**src/rtl/ctrl_pkg.sv**
```systemverilog
// Shared decode definitions for the RV32I instruction-decode/control stage:
// opcode constants, ALU operation codes and the packed control bundle.
// The bundle is carried by the main and skid registers and consumed by execute.
package ctrl_pkg;

  // Major opcodes (instr[6:0])
  localparam logic [6:0] OP_R       = 7'b0110011;
  localparam logic [6:0] OP_I_ARITH = 7'b0010011;
  localparam logic [6:0] OP_I_LOAD  = 7'b0000011;
  localparam logic [6:0] OP_I_JALR  = 7'b1100111;
  localparam logic [6:0] OP_S       = 7'b0100011;
  localparam logic [6:0] OP_B       = 7'b1100011;
  localparam logic [6:0] OP_U_LUI   = 7'b0110111;
  localparam logic [6:0] OP_U_AUIPC = 7'b0010111;
  localparam logic [6:0] OP_J_JAL   = 7'b1101111;
  localparam logic [6:0] OP_CSR     = 7'b1110011;

  // funct7 values that select base, alternate and M-extension R-type ops
  localparam logic [6:0] F7_BASE = 7'b0000000;
  localparam logic [6:0] F7_ALT  = 7'b0100000;
  localparam logic [6:0] F7_MEXT = 7'b0000001;

  // Native width of the ALU code inside the bundle
  localparam int ALU_W = 5;

  // ALU operation codes
  localparam logic [ALU_W-1:0] ALU_ADD    = 5'b00000;
  localparam logic [ALU_W-1:0] ALU_SUB    = 5'b10000;
  localparam logic [ALU_W-1:0] ALU_SLL    = 5'b00100;
  localparam logic [ALU_W-1:0] ALU_SLT    = 5'b10111;
  localparam logic [ALU_W-1:0] ALU_SLTU   = 5'b11000;
  localparam logic [ALU_W-1:0] ALU_XOR    = 5'b00011;
  localparam logic [ALU_W-1:0] ALU_SRL    = 5'b00101;
  localparam logic [ALU_W-1:0] ALU_SRA    = 5'b00110;
  localparam logic [ALU_W-1:0] ALU_OR     = 5'b00010;
  localparam logic [ALU_W-1:0] ALU_AND    = 5'b00001;
  localparam logic [ALU_W-1:0] ALU_MUL    = 5'b01000;
  localparam logic [ALU_W-1:0] ALU_MULH   = 5'b01001;
  localparam logic [ALU_W-1:0] ALU_MULHSU = 5'b01010;
  localparam logic [ALU_W-1:0] ALU_MULHU  = 5'b01011;
  localparam logic [ALU_W-1:0] ALU_DIV    = 5'b01100;
  localparam logic [ALU_W-1:0] ALU_DIVU   = 5'b01101;
  localparam logic [ALU_W-1:0] ALU_REM    = 5'b01110;
  localparam logic [ALU_W-1:0] ALU_REMU   = 5'b01111;

  // Decoded control bundle; register fields are passed through raw
  typedef struct packed {
    logic [4:0]       rd;
    logic [4:0]       rs1;
    logic [4:0]       rs2;
    logic [2:0]       funct3;
    logic             regwrite;
    logic             alusrc;
    logic             memwrite;
    logic             memtoreg;
    logic             branch;
    logic             jal;
    logic             jalr;
    logic             auipc;
    logic             lui;
    logic             csr;
    logic [ALU_W-1:0] aluctrl;
    logic             illegal;
  } ctrl_bundle_t;

endpackage

```
**src/rtl/ctrl_decode.sv**
```systemverilog
// Combinational RV32I control decoder: raw instruction in, control bundle out.
// Undefined encodings raise the illegal flag and zero every control bit.
// Build option: define RV_M_EXT_EN to decode the M extension (funct7 0000001);
// otherwise those R-type encodings decode as illegal.
module ctrl_decode
  import ctrl_pkg::*;
(
  input  logic [31:0]  instr,
  output ctrl_bundle_t bundle
);

  logic [6:0] opcode;
  logic [2:0] funct3;
  logic [6:0] funct7;

  assign opcode = instr[6:0];
  assign funct3 = instr[14:12];
  assign funct7 = instr[31:25];

  // Decode opcode/funct fields, then apply illegal and rd=x0 overrides
  always_comb begin
    bundle        = '0;
    bundle.rd     = instr[11:7];
    bundle.rs1    = instr[19:15];
    bundle.rs2    = instr[24:20];
    bundle.funct3 = funct3;

    case (opcode)
      OP_R: begin
        bundle.regwrite = 1'b1;
        case ({funct7, funct3})
          {F7_BASE, 3'b000}: bundle.aluctrl = ALU_ADD;
          {F7_ALT,  3'b000}: bundle.aluctrl = ALU_SUB;
          {F7_BASE, 3'b001}: bundle.aluctrl = ALU_SLL;
          {F7_BASE, 3'b010}: bundle.aluctrl = ALU_SLT;
          {F7_BASE, 3'b011}: bundle.aluctrl = ALU_SLTU;
          {F7_BASE, 3'b100}: bundle.aluctrl = ALU_XOR;
          {F7_BASE, 3'b101}: bundle.aluctrl = ALU_SRL;
          {F7_ALT,  3'b101}: bundle.aluctrl = ALU_SRA;
          {F7_BASE, 3'b110}: bundle.aluctrl = ALU_OR;
          {F7_BASE, 3'b111}: bundle.aluctrl = ALU_AND;
`ifdef RV_M_EXT_EN
          {F7_MEXT, 3'b000}: bundle.aluctrl = ALU_MUL;
          {F7_MEXT, 3'b001}: bundle.aluctrl = ALU_MULH;
          {F7_MEXT, 3'b010}: bundle.aluctrl = ALU_MULHSU;
          {F7_MEXT, 3'b011}: bundle.aluctrl = ALU_MULHU;
          {F7_MEXT, 3'b100}: bundle.aluctrl = ALU_DIV;
          {F7_MEXT, 3'b101}: bundle.aluctrl = ALU_DIVU;
          {F7_MEXT, 3'b110}: bundle.aluctrl = ALU_REM;
          {F7_MEXT, 3'b111}: bundle.aluctrl = ALU_REMU;
`endif
          default:           bundle.illegal = 1'b1;
        endcase
      end

      OP_I_ARITH: begin
        bundle.regwrite = 1'b1;
        bundle.alusrc   = 1'b1;
        case (funct3)
          3'b000: bundle.aluctrl = ALU_ADD;
          3'b010: bundle.aluctrl = ALU_SLT;
          3'b011: bundle.aluctrl = ALU_SLTU;
          3'b100: bundle.aluctrl = ALU_XOR;
          3'b110: bundle.aluctrl = ALU_OR;
          3'b111: bundle.aluctrl = ALU_AND;
          3'b001: begin
            // slli: upper immediate bits must be zero
            if (funct7 == F7_BASE) bundle.aluctrl = ALU_SLL;
            else                   bundle.illegal = 1'b1;
          end
          default: begin
            // srli / srai share funct3 101 and differ in funct7
            if (funct7 == F7_BASE)     bundle.aluctrl = ALU_SRL;
            else if (funct7 == F7_ALT) bundle.aluctrl = ALU_SRA;
            else                       bundle.illegal = 1'b1;
          end
        endcase
      end

      OP_I_LOAD: begin
        bundle.regwrite = 1'b1;
        bundle.alusrc   = 1'b1;
        bundle.memtoreg = 1'b1;
        bundle.aluctrl  = ALU_ADD;
      end

      OP_I_JALR: begin
        bundle.regwrite = 1'b1;
        bundle.alusrc   = 1'b1;
        bundle.jalr     = 1'b1;
        bundle.aluctrl  = ALU_ADD;
      end

      OP_S: begin
        bundle.alusrc   = 1'b1;
        bundle.memwrite = 1'b1;
        bundle.aluctrl  = ALU_ADD;
      end

      OP_B: begin
        bundle.branch  = 1'b1;
        bundle.aluctrl = ALU_SUB;
      end

      OP_U_LUI: begin
        bundle.regwrite = 1'b1;
        bundle.alusrc   = 1'b1;
        bundle.lui      = 1'b1;
        bundle.aluctrl  = ALU_ADD;
      end

      OP_U_AUIPC: begin
        bundle.regwrite = 1'b1;
        bundle.auipc    = 1'b1;
        bundle.aluctrl  = ALU_ADD;
      end

      OP_J_JAL: begin
        bundle.regwrite = 1'b1;
        bundle.alusrc   = 1'b1;
        bundle.jal      = 1'b1;
        bundle.aluctrl  = ALU_ADD;
      end

      OP_CSR: begin
        bundle.csr = 1'b1;
      end

      default: bundle.illegal = 1'b1;
    endcase

    // An illegal encoding must not steer the datapath
    if (bundle.illegal) begin
      bundle.regwrite = 1'b0;
      bundle.alusrc   = 1'b0;
      bundle.memwrite = 1'b0;
      bundle.memtoreg = 1'b0;
      bundle.branch   = 1'b0;
      bundle.jal      = 1'b0;
      bundle.jalr     = 1'b0;
      bundle.auipc    = 1'b0;
      bundle.lui      = 1'b0;
      bundle.csr      = 1'b0;
      bundle.aluctrl  = '0;
    end

    // x0 is hardwired to zero, so writes to it are suppressed here
    if (bundle.rd == 5'd0) bundle.regwrite = 1'b0;
  end

endmodule

```
**src/rtl/id_ctrl_stage.sv**
```systemverilog
// Registered decode/control stage between fetch and execute.
// A main register (M) drives the outputs and a skid register (S) absorbs the
// one extra instruction that can arrive while downstream stalls, so in_ready
// depends only on S occupancy and never on out_ready.
// Handshake: a transfer happens on a rising edge where valid and ready are
// both high; valid is held with stable payload until the transfer occurs.
// Build option: RV_M_EXT_EN enables M-extension decode in ctrl_decode.
module id_ctrl_stage
  import ctrl_pkg::*;
#(
  parameter int XLEN      = 32,
  parameter int ALUCTRL_W = 5
) (
  input  logic                 clk,
  input  logic                 rst,
  input  logic                 flush,
  input  logic                 in_valid,
  output logic                 in_ready,
  input  logic [31:0]          in_instr,
  input  logic [XLEN-1:0]      in_pc,
  output logic                 out_valid,
  input  logic                 out_ready,
  output logic [XLEN-1:0]      out_pc,
  output logic [4:0]           out_rd,
  output logic [4:0]           out_rs1,
  output logic [4:0]           out_rs2,
  output logic [2:0]           out_funct3,
  output logic                 out_regwrite,
  output logic                 out_alusrc,
  output logic                 out_memwrite,
  output logic                 out_memtoreg,
  output logic                 out_branch,
  output logic                 out_jal,
  output logic                 out_jalr,
  output logic                 out_auipc,
  output logic                 out_lui,
  output logic                 out_csr,
  output logic [ALUCTRL_W-1:0] out_aluctrl,
  output logic                 out_illegal,
  output logic [15:0]          illegal_cnt
);

  ctrl_bundle_t    dec_b;
  ctrl_bundle_t    m_b;
  ctrl_bundle_t    s_b;
  logic [XLEN-1:0] m_pc;
  logic [XLEN-1:0] s_pc;
  logic            m_valid;
  logic            s_valid;
  logic            accept;
  logic            deliver;
  logic            m_free;

  ctrl_decode u_decode (
    .instr  (in_instr),
    .bundle (dec_b)
  );

  assign in_ready = !s_valid && !rst;
  assign accept   = in_valid && in_ready;
  assign deliver  = m_valid && out_ready;
  assign m_free   = !m_valid || deliver;

  // M/S occupancy and payload movement; reset and flush drop both entries
  always_ff @(posedge clk) begin
    if (rst) begin
      m_valid <= 1'b0;
      s_valid <= 1'b0;
      m_b     <= '0;
      s_b     <= '0;
      m_pc    <= '0;
      s_pc    <= '0;
    end else if (flush) begin
      m_valid <= 1'b0;
      s_valid <= 1'b0;
    end else if (deliver && s_valid) begin
      // S refills M; no accept is possible while S is occupied
      m_b     <= s_b;
      m_pc    <= s_pc;
      s_valid <= 1'b0;
    end else if (accept && m_free) begin
      m_b     <= dec_b;
      m_pc    <= in_pc;
      m_valid <= 1'b1;
    end else if (accept) begin
      s_b     <= dec_b;
      s_pc    <= in_pc;
      s_valid <= 1'b1;
    end else if (deliver) begin
      m_valid <= 1'b0;
    end
  end

  // Saturating count of illegal bundles handed to execute
  always_ff @(posedge clk) begin
    if (rst) begin
      illegal_cnt <= '0;
    end else if (deliver && m_b.illegal && (illegal_cnt != 16'hFFFF)) begin
      illegal_cnt <= illegal_cnt + 16'd1;
    end
  end

  // Unpack M onto the output ports, zero-extending the ALU code
  always_comb begin
    out_aluctrl              = '0;
    out_aluctrl[ALU_W-1:0]   = m_b.aluctrl;
  end

  assign out_valid    = m_valid;
  assign out_pc       = m_pc;
  assign out_rd       = m_b.rd;
  assign out_rs1      = m_b.rs1;
  assign out_rs2      = m_b.rs2;
  assign out_funct3   = m_b.funct3;
  assign out_regwrite = m_b.regwrite;
  assign out_alusrc   = m_b.alusrc;
  assign out_memwrite = m_b.memwrite;
  assign out_memtoreg = m_b.memtoreg;
  assign out_branch   = m_b.branch;
  assign out_jal      = m_b.jal;
  assign out_jalr     = m_b.jalr;
  assign out_auipc    = m_b.auipc;
  assign out_lui      = m_b.lui;
  assign out_csr      = m_b.csr;
  assign out_illegal  = m_b.illegal;

endmodule

```
**config.mk**
```make
export PLATFORM = asap7
export DESIGN_NAME = id_ctrl_stage
export DESIGN_NICKNAME = d
export VERILOG_FILES = /design/src/rtl/ctrl_pkg.sv /design/src/rtl/ctrl_decode.sv /design/src/rtl/id_ctrl_stage.sv
export SDC_FILE = /design/constraint.sdc
export NUM_CORES = 1
export LEC_CHECK = 0
export BUFFER_PORTS_ARGS = -buffer_cell BUFx2_ASAP7_75t_R
export CAP_MARGIN = 20
export CORE_ASPECT_RATIO = 0.75
export CORE_MARGIN = 1
export CORE_UTILIZATION = 35
export CORNER = TC
export CTS_CLUSTER_DIAMETER = 50
export CTS_CLUSTER_SIZE = 24
export DETAILED_ROUTE_END_ITERATION = 8
export SKIP_LAST_GASP = 1
export SYNTH_ARGS = -nofsm -noshare
export SYNTH_HDL_FRONTEND = slang
export SYNTH_HIERARCHICAL = 1
export SYNTH_MINIMUM_KEEP_SIZE = 0
export SYNTH_SLANG_ARGS = --single-unit
```
**constraint.sdc**
```tcl
# times in ps, capacitances in fF
create_clock -name clk -period 319 [get_ports clk]
set_input_delay 15.95 -clock clk [delete_from_list [all_inputs] [get_ports clk]]
set_output_delay 15.95 -clock clk [all_outputs]
set_load 2 [all_outputs]
```
Yosys cells after proc, flatten, opt, wreduce, memory -nomap -nowiden
Index checks and enable logic that the tools add are counted.
- register bits after elaboration: 150
- input port bits: 69
- output and inout bits: 84
- add/subtract/negate cells: 1
- eq/ne operators: 28
- multiplexer cells: 31
- bitwise operators: 3
- reductions and logical operators: 28
- operators by type and width (operator ; count):
    2-to-1 mux 34 bit ; 2
    2-to-1 mux 32 bit ; 2
    one-hot mux 5 bit (9 select lines) ; 1
    == test 10 x 3 -> 1 bit, second input constant ; 4
    one-hot mux 5 bit (7 select lines) ; 1
    == test 7 x 6 -> 1 bit, second input constant ; 4
    == test 7 bit, second input constant ; 4
    == test 10 x 2 -> 1 bit, second input constant ; 2
    == test 10 x 9 -> 1 bit, second input constant ; 2
    2-to-1 mux 1 bit ; 18
    adder 16 x 1 -> 16 bit, second input constant ; 1
    != test 16 bit, second input constant ; 1
    2-to-1 mux 15 bit ; 1
    one-hot mux 5 bit (3 select lines) ; 1
    == test 7 x 5 -> 1 bit, second input constant ; 2
    OR reduction 6 bit ; 2
    == test 10 x 1 -> 1 bit, second input constant ; 1
    zero test 10 bit ; 1
    OR reduction 10 bit ; 1
    == test 3 bit, second input constant ; 3
    OR reduction 8 bit ; 1
    == test 7 x 2 -> 1 bit, second input constant ; 1
    logical AND 1 bit ; 7
    zero test 7 bit ; 1
    19 further kinds ; 27

Depth between registers and ports, before layout
Gate-level depths: netlist (run 1).
- depth in word-level cells: 9
- gate-level depth with buffers: 9
- mapped depth without buffers: 8

Cells and area by module
The synthesis (run 1) kept the hierarchy.
- by module, submodules not included (module ; instances ; cells an instance ; area an instance (µm²) ; sequential area each (µm²)):
    id_ctrl_stage ; 1 ; 699 ; 98.896 ; 43.740
    ctrl_decode ; 1 ; 100 ; 8.821 ; 0.000

Worst setup path before layout (run 1)
OpenSTA, ideal clock, no wires.
- path kind: input to register
- from: input port in_instr[5]
- to: register m_b, in the netlist out_aluctrl[3]
- library setup time: 20.4 ps
- data arrival time: 247.3 ps
- path slack: 51.3 ps
- stages on the path: 9
- buffers on the path: 1
- cells stage by stage: BUFx4f > INVx2 > OR5x1 > OR5x1 > OAI21x1 > AND3x2 > NAND2x1 > OA211x2 > AOI211x1
- RTL lines (what ; line ; source):
    from (decl) ; id_ctrl_stage.sv:19 ; input logic [31:0] in_instr,
    to (signal assigned) ; id_ctrl_stage.sv:69 ; m_b <= '0;
    to (signal assigned) ; id_ctrl_stage.sv:78 ; m_b <= s_b;
    to (signal assigned) ; id_ctrl_stage.sv:82 ; m_b <= dec_b;
    to (decl) ; id_ctrl_stage.sv:44 ; ctrl_bundle_t m_b;

Worst setup path after layout (run 1)
- from: register s_valid
- to: register s_pc[5]
- longest elaborated chain between the ends: 6
- RTL lines (what ; line ; source):
    from (decl) ; id_ctrl_stage.sv:49 ; logic s_valid;
    from (signal assigned) ; id_ctrl_stage.sv:68 ; s_valid <= 1'b0;
    from (signal assigned) ; id_ctrl_stage.sv:75 ; s_valid <= 1'b0;
    from (signal assigned) ; id_ctrl_stage.sv:80 ; s_valid <= 1'b0;
    zero test 1 bit ; id_ctrl_stage.sv:59 ; assign in_ready = !s_valid && !rst;
    logical AND 1 bit ; id_ctrl_stage.sv:59 ;
    logical AND 1 bit ; id_ctrl_stage.sv:60 ; assign accept = in_valid && in_ready;
    logical AND 1 bit ; id_ctrl_stage.sv:81 ; end else if (accept && m_free) begin
    inverter 1 bit (no line) ; n/a ;
    AND reduction 4 bit (no line) * ; n/a ;
    to (signal assigned) ; id_ctrl_stage.sv:87 ; s_pc <= in_pc;
    to (decl) ; id_ctrl_stage.sv:47 ; logic [XLEN-1:0] s_pc;
Every way passes the cells marked *; elsewhere a longest branch is shown, timed or not.
A chain may end at the register's enable or synchronous reset.

==> results of run 1 <==
[registers in the layout (all words and copies together) (netlist names), 3 cells and up]
signal	count
out_pc	32
illegal_cnt	16
out_rs2	5
out_rd	5
out_funct3	3
out_rs1	5
out_aluctrl	5
s_b	34
s_pc	32
[worst min-delay path: cells and delay by family]
kind	cells	cell delay (ps)
and+or+nand+nor	1	20
buffers and inverters	2	35
AOI/OAI and AO/OA	1	32
[power groups by stage]
stage                     Clock (mW)  Sequential, mW  Combinational, mW
final                          0.550           0.594              0.148
after global placement             0           0.612              0.124
after detailed placement           0           0.611              0.124
after CTS                      0.558           0.594              0.149
after floorplan                    0           0.609             0.0864
after global routing           0.576           0.593              0.157
[layout make-up]
cell class                      instances  area share [%]
Clock buffer                           25            3.72
Clock inverter                          5           0.269
Inverter                               96            3.15
Multi-Input combinational cell        467            39.0
Sequential cell                       150            32.3
Tap cell                              110            2.37
Timing Repair Buffer                  333            19.2
[layer usage]
| layer | share of wire [%] | GRT usage [%] | wire length [um] |
|---|---|---|---|
| M2 | 44 | 18.7 | 1050 |
| M3 | 45 | 13.8 | 1080 |
| M4 | 7.3 | 2.63 | 175 |
| M5 | 4.0 | 2.48 | 97 |
| M6 | 0 | 0 | 0 |
| M7 | 0 | 0 | 0 |
[path summary, 6_finish.rpt]
check / start / endpoint
setup / recovery: s_valid$_SDFFE_PP0P_ / s_pc[5]$_SDFFE_PP0P_
hold reg to reg: illegal_cnt[15]$_SDFFE_PP0P_ / illegal_cnt[15]$_SDFFE_PP0P_
hold / removal: in_instr[4] / s_b[6]$_SDFFE_PP0P_
setup reg to reg: s_valid$_SDFFE_PP0P_ / s_pc[5]$_SDFFE_PP0P_
[cells by family after synthesis]
family / synth area share, %
buffers and inverters: 10.4
xor gates and xnor gates: 0.650
DFF: 40.6
AOI/OAI and AO/OA: 29.0
and+or+nand+nor: 19.2
[stage by stage]
step	setup slack [ps]	util, %	hold WS, ps	std cells
after global routing	6.23	45.1	0.232	1186
after floorplan	51.3	-	11.6	799
after CTS	23.4	45.1	0.560	1185
after global placement	25.4	39.3	37.0	992
final	13.3	45.1	6.32	1186
after detailed placement	23.8	39.3	35.5	992
[what timing repair did]
item / in CTS / in global routing
endpoints found under the hold margin: 122 / 1
hold buffers: 163 / 1
gates resized for setup: 0 / 1
setup endpoints to repair: 0 / 17
[cells in the final DEF, fill, tap and decap left out, types with 2 or more instances in the layout]
| master | n |
|---|---|
| DFFHQNx1 | 149 |
| NAND2x1 | 140 |
| OA21x2 | 6 |
| AO21x1 | 8 |
| XNOR2x1 | 4 |
| AOI21x1 | 3 |
| INVx2 | 2 |
| BUFx2 | 317 |
| INVx3 | 6 |
| BUFx6f | 6 |
| NOR2x1 | 8 |
| INVx1 | 93 |
| BUFx3 | 9 |
| OR4x1 | 9 |
| AND3x1 | 13 |
| NOR3x1 | 3 |
| AO32x1 | 3 |
| OR2x2 | 6 |
| BUFx24 | 5 |
| OAI21x1 | 9 |
| OA211x2 | 139 |
| AOI211x1 | 67 |
| BUFx10 | 18 |
| OR5x1 | 8 |
| AND3x2 | 4 |
| BUFx4f | 2 |
| OR3x1 | 10 |
| AND4x1 | 8 |
| AND2x2 | 12 |
==> results.md, run 1 <==
* Leakage at roughly 130 nW
* DRC viols at 0
* Die W at 22.3 um
* CP max-delay cell: OR5x1
* Design area at 135 sq um
* Distinct cells, synth at 34
* CP Max Fanout at 68
* # IOs at 153
* Final Power at 1.29 mW
* Synth top area cells: DFFHQNx1, OA211x2, NAND2x1
* Area growth from synthesis to layout at 25.6%
* Worst R2R Path Depth at 6
* Crit-path leading delay family: simple AND/OR/NAND/NOR gates
* Hold/Removal Path Class: input pin to flip-flop
* Antenna Nets Post-Route at 0
* R2R Setup Slk at approximately 13 ps
* GRT Util Overall at between 7 and 8%
* Clock Path Buffers at 2
* Iteration-0 DRC count of the detailed router at slightly below 200
* Count leader, synth: DFFHQNx1
* Sw Share at 23.7%
* Syn_nets at 868
* Hold path cells at 4
* CP Depth at 6
* Final setup viols at 0
* Sequential share of the synthesized area at 40.6%
* DR vias at 8,278
* Setup Skew at approximately 4.7 ps
* Synth Flop Type: DFFHQNx1
* Total of max-cap violations at 0
* Port bufs at between 150 and 200
* First-pass DRT Iterations at 4
* Avg Inst Size Synth at between 0.1 and 0.15 sq um
* Largest net degree at the start of global routing at 82
* Worst-skew pair later-pin latency at around 84 ps
* Placer congestion estimate at 0.525
* Pint at 0.986 mW
* Crit path required time at 389 ps
* Placed Area at 118 sq um
* Crit path cell chain: NAND2x1, OR5x1, BUFx24, NAND2x1, OA211x2, BUFx2
* Yosys warns at 33
* Grt total ovfl at 0
* Tightest Pin Transition at between 150 and 200 ps
* Final hold vios at 0
* Clock-pin slew on the worst setup and hold paths at 16 ps
* Async SR Flop Fraction at 0%
* Pwr dens at 9550 nW/um^2
* Worst path most repeated cell: NAND2x1
* CTS HTree Levels at 4
* Most frequent cells after synthesis: DFFHQNx1, NAND2x1, OA211x2
* Post-synth top area share at approximately two fifths
* Clock Root Buffer: BUFx4
* Register area at approximately 44 sq um
* Synth Register Bits at 150
* Detailed Place HPWL at about 1.5 mm
* Slew Limit Fails at 0
* Relative slew slack at 39.6%
* Initial Util at approximately 36%
* Setup TNS at 0 ps
* Critical path endpoint category: flip-flop
* Multi-input logic area at 52.7 sq um
* Num rows at 55
* Sink count of the clock tree at 150
* Filler cell count at 1,564
* Final WL at 2.41 mm
* Startpoint Class: flip-flop
* Via-to-Cell Ratio at 6.98
* Net switching power figure at roughly 0.3 mW
* # diodes at 0
* Max IR drop VDD at 3920 uV
* CTS buffer count at 17
* WS Path Type: flip-flop to flip-flop
* Die area at 383 sq um
* WP buf/inv at 2
* Die Y at between 15 and 20 um
* First-pass GRT wire length at roughly 3.9 mm
* Fmax at 3.27 GHz
* Gate Count Post-Synth at 799
* CP peak stage delay at between 60 and 70 ps
* CTS tree: built
* Final min period at 306 ps
* Reg power frac at between 40 and 50%
* Core area at 300 sq um
* Vias in the first global route at a little under 8,000
* RSZ-0062 raised after global routing: no
* Ratio of final minimum period to clock period at ~96%
* Clock network power share at 42.6%
* NumNets Final at ~1,100
* Proportion of layout cells with a drive suffix above 1 at 50.2%
* Combinational power share at 11.5%
* Status: complete, no violations
* Post CTS Setup Buffer Count at 0
* Synth Cell Area at 108 sq um
* Routed length per instance at 2.03 um
* Synth area leader: DFFHQNx1
* WP data arrival at around 380 ps
No activity file was read; power rests on OpenSTA's default activity.
==> run 2: changes to the inputs <==
--- a/config.mk
+++ b/config.mk
@@ -14,6 +14,7 @@
 export CTS_CLUSTER_DIAMETER = 50
 export CTS_CLUSTER_SIZE = 24
 export DETAILED_ROUTE_END_ITERATION = 8
+export PLACE_DENSITY = 0.64
 export SKIP_LAST_GASP = 1
 export SYNTH_ARGS = -nofsm -noshare
 export SYNTH_HDL_FRONTEND = slang
==> results.md, run 2 (synthesis results as in run 1) <==
* Area growth from synthesis to layout at 25.8%
* Routed length per instance at 1.96 um (-3.5%)
* NumNets Final at 1,131 (-0.26%)
* CP Max Fanout at 64 (-5.9%)
* Final hold vios at 0 (unchanged)
* CTS buffer count at 17 (unchanged)
* Reg power frac at 44.4% (-1.6 points)
* Pwr dens at 9850 nW/um^2 (+3.2%)
* CTS tree: built
* Port bufs at 152 (unchanged)
* Iteration-0 DRC count of the detailed router at 191 (-3.5%)
* Grt total ovfl at 0 (unchanged)
* Vias in the first global route at 7,823 (+0.12%)
* Antenna Nets Post-Route at 0 (unchanged)
* Crit path cell chain: NAND2x1, OR5x1, BUFx10, NAND2x1, OA211x2, BUFx2
* Slew Limit Fails at 0 (unchanged)
* Hold/Removal Path Class: input pin to flip-flop
* Pint at 1.01 mW (+2.2%)
* Global routing's busiest layer: M2
* Worst-skew pair later-pin latency at 85 ps (about the same)
* Setup TNS at 0 ps (unchanged)
* Max IR drop VDD at 4150 uV (+6.1%)
* Placer congestion estimate at 0.525 (about the same)
* M4 Use GR at 2.36% (-0.27 points)
* DR vias at 8,274 (-0.048%)
* GR Layer Usage M3 at 13.7% (-0.039 points)
* RSZ-0062 raised after global routing: no
* Combinational power share at 11.0% (-0.5 points)
* Filler cell count at 1,501 (-4.0%)
* DRC viols at 0 (unchanged)
* Util after Layout at 45.2% (+0.083 points)
* Crit path required time at 391 ps (about the same)
* Final std cells w/o fill at 1,185 (-0.084%)
* Relative slew slack at 39.1% (-0.58 points)
* Die W at 22.3 um (unchanged)
* Net switching power figure at 0.327 mW (+7.1%)
* Via-to-Cell Ratio at 6.98 (about the same)
* Cell total after placement at 987 (-0.50%)
* WP data arrival at 383 ps (+7 ps)
* Status: complete, no violations
* Final setup viols at 0 (unchanged)
* Proportion of layout cells with a drive suffix above 1 at 50.0% (-0.14 points)
* Sink count of the clock tree at 150 (unchanged)
* Sw Share at 24.5% (+0.86 points)
* WS Path Type: flip-flop to flip-flop
* Clock-pin slew on the worst setup and hold paths at 17 ps (about the same)
* Num rows at 55 (unchanged)
* Leakage at 130 nW (+0.16%)
* Top reg by flops: s_b
* Clock network power share at 44.6% (+2.0 points)
* First-pass GRT wire length at 3.78 mm (-2.0%)
* Detailed Place HPWL at 1.43 mm (-5.2%)
* Critical path endpoint category: flip-flop
* Leading cell type in the layout, fill and taps excluded: BUFx2
* Final WL at 2.33 mm (-3.6%)
* Crit-path leading delay family: simple AND/OR/NAND/NOR gates
* GRT Util Overall at 7.45% (-0.19 points)
* Total of max-cap violations at 0 (unchanged)
* Largest net degree at the start of global routing at 82 (unchanged)
* Tightest Pin Transition at 195 ps (+1.86 ps)
* Worst path most repeated cell: NAND2x1
* Die Y at 17.2 um (unchanged)
* Startpoint Class: flip-flop
* CTS HTree Levels at 4 (unchanged)
* # diodes at 0 (unchanged)
* CP max-delay cell: DFFHQNx1
* Initial Util at 35.9% (unchanged)
* Fmax at 3.21 GHz (-1.9%)
* # IOs at 153 (unchanged)
* First-pass DRT Iterations at 4 (unchanged)
* CP peak stage delay at 66 ps (-2 ps)
* Clock Path Buffers at 2 (unchanged)
* Ratio of final minimum period to clock period at 97.7% (+1.8 points)
* WP buf/inv at 2 (unchanged)
* Largest register FFs at 34 (unchanged)
* Core area at 300 sq um (unchanged)
* Setup Skew at 4.85 ps (+0.124 ps)
* Final min period at 312 ps (+5.82 ps)
* Die area at 383 sq um (unchanged)
* M2 usage at 18.0% (-0.66 points)
* Clock Root Buffer: BUFx4
* Most frequent cells in the layout: BUFx2, DFFHQNx1, NAND2x1
-- run 2: cell count changes in the layout (fill, tap and decap cells not counted) --
cell / before / now
BUFx24: 5 / 6
BUFx3: 9 / 6
BUFx6f: 6 / 3
DFFHQNx1: 149 / 150
DFFHQNx2: 1 / 0
INVx3: 6 / 3
INVx5: 0 / 5
INVx6: 0 / 2
-- run 2: power by group through the flow --
stage	Combinational [mW]	Clock (mW)	Sequential (mW)
6_report	0.147	0.596	0.593
5_1_grt	0.155	0.621	0.592
3_3_place_gp	0.123	0	0.611
4_1_cts	0.148	0.603	0.593
3_5_place_dp	0.123	0	0.611
2_1_floorplan	0.0864	0	0.609
-- run 2: worst paths after layout --
check                               start                           end  slack [ps]  cells after the start
max                  s_valid$_SDFFE_PP0P_          s_pc[0]$_SDFFE_PP0P_           7                      6
min                                   rst       out_pc[21]$_SDFFE_PP0P_           4                      3
max reg2reg          s_valid$_SDFFE_PP0P_          s_pc[0]$_SDFFE_PP0P_           7                      6
min reg2reg  illegal_cnt[15]$_SDFFE_PP0P_  illegal_cnt[15]$_SDFFE_PP0P_          57                      1
-- run 2: metal layers --
metal	wire, um	part of all wire, %	vias up
M1	-	-	3295
M5	92	4.0	0
M2	1000	43	4459
M4	182	7.8	107
M3	1050	45	413
M6	0	0	0
M7	0	0	-
-- run 2: final cells by class --
| class | instances | area (sq um) | share of cell area, % |
|---|---|---|---|
| multi-input combinational | 467 | 52.7 | 38.9 |
| clock buffer | 23 | 5.12 | 3.78 |
| timing repair buffer | 330 | 25.6 | 18.9 |
| sequential | 150 | 43.7 | 32.3 |
| inverter | 96 | 4.26 | 3.14 |
| tap | 110 | 3.21 | 2.37 |
| clock inverter | 9 | 0.889 | 0.656 |
-- run 2: repair_timing --
action / in CTS / in global routing
setup buffers: 0 / 0
hold buffers: 166 / 0
endpoints found under the hold margin: 115 / 0
resized for setup: 0 / 0
-- run 2: tightest hold or removal path: stages --
cell	delay, ps
BUFx3	16
BUFx6f	45
AOI211x1	21
-- run 2: stage by stage --
stage          hold slack (ps)  worst slack [ps]  power, mW  cell area [sq um]
2_1_floorplan             11.6              51.3      0.696                108
3_3_place_gp              35.4              24.9      0.734                117
3_5_place_dp              35.7              25.8      0.734                117
4_1_cts                  0.676              15.6       1.34                136
5_1_grt                   1.81              1.62       1.37                136
6_report                  4.06              7.48       1.34                136
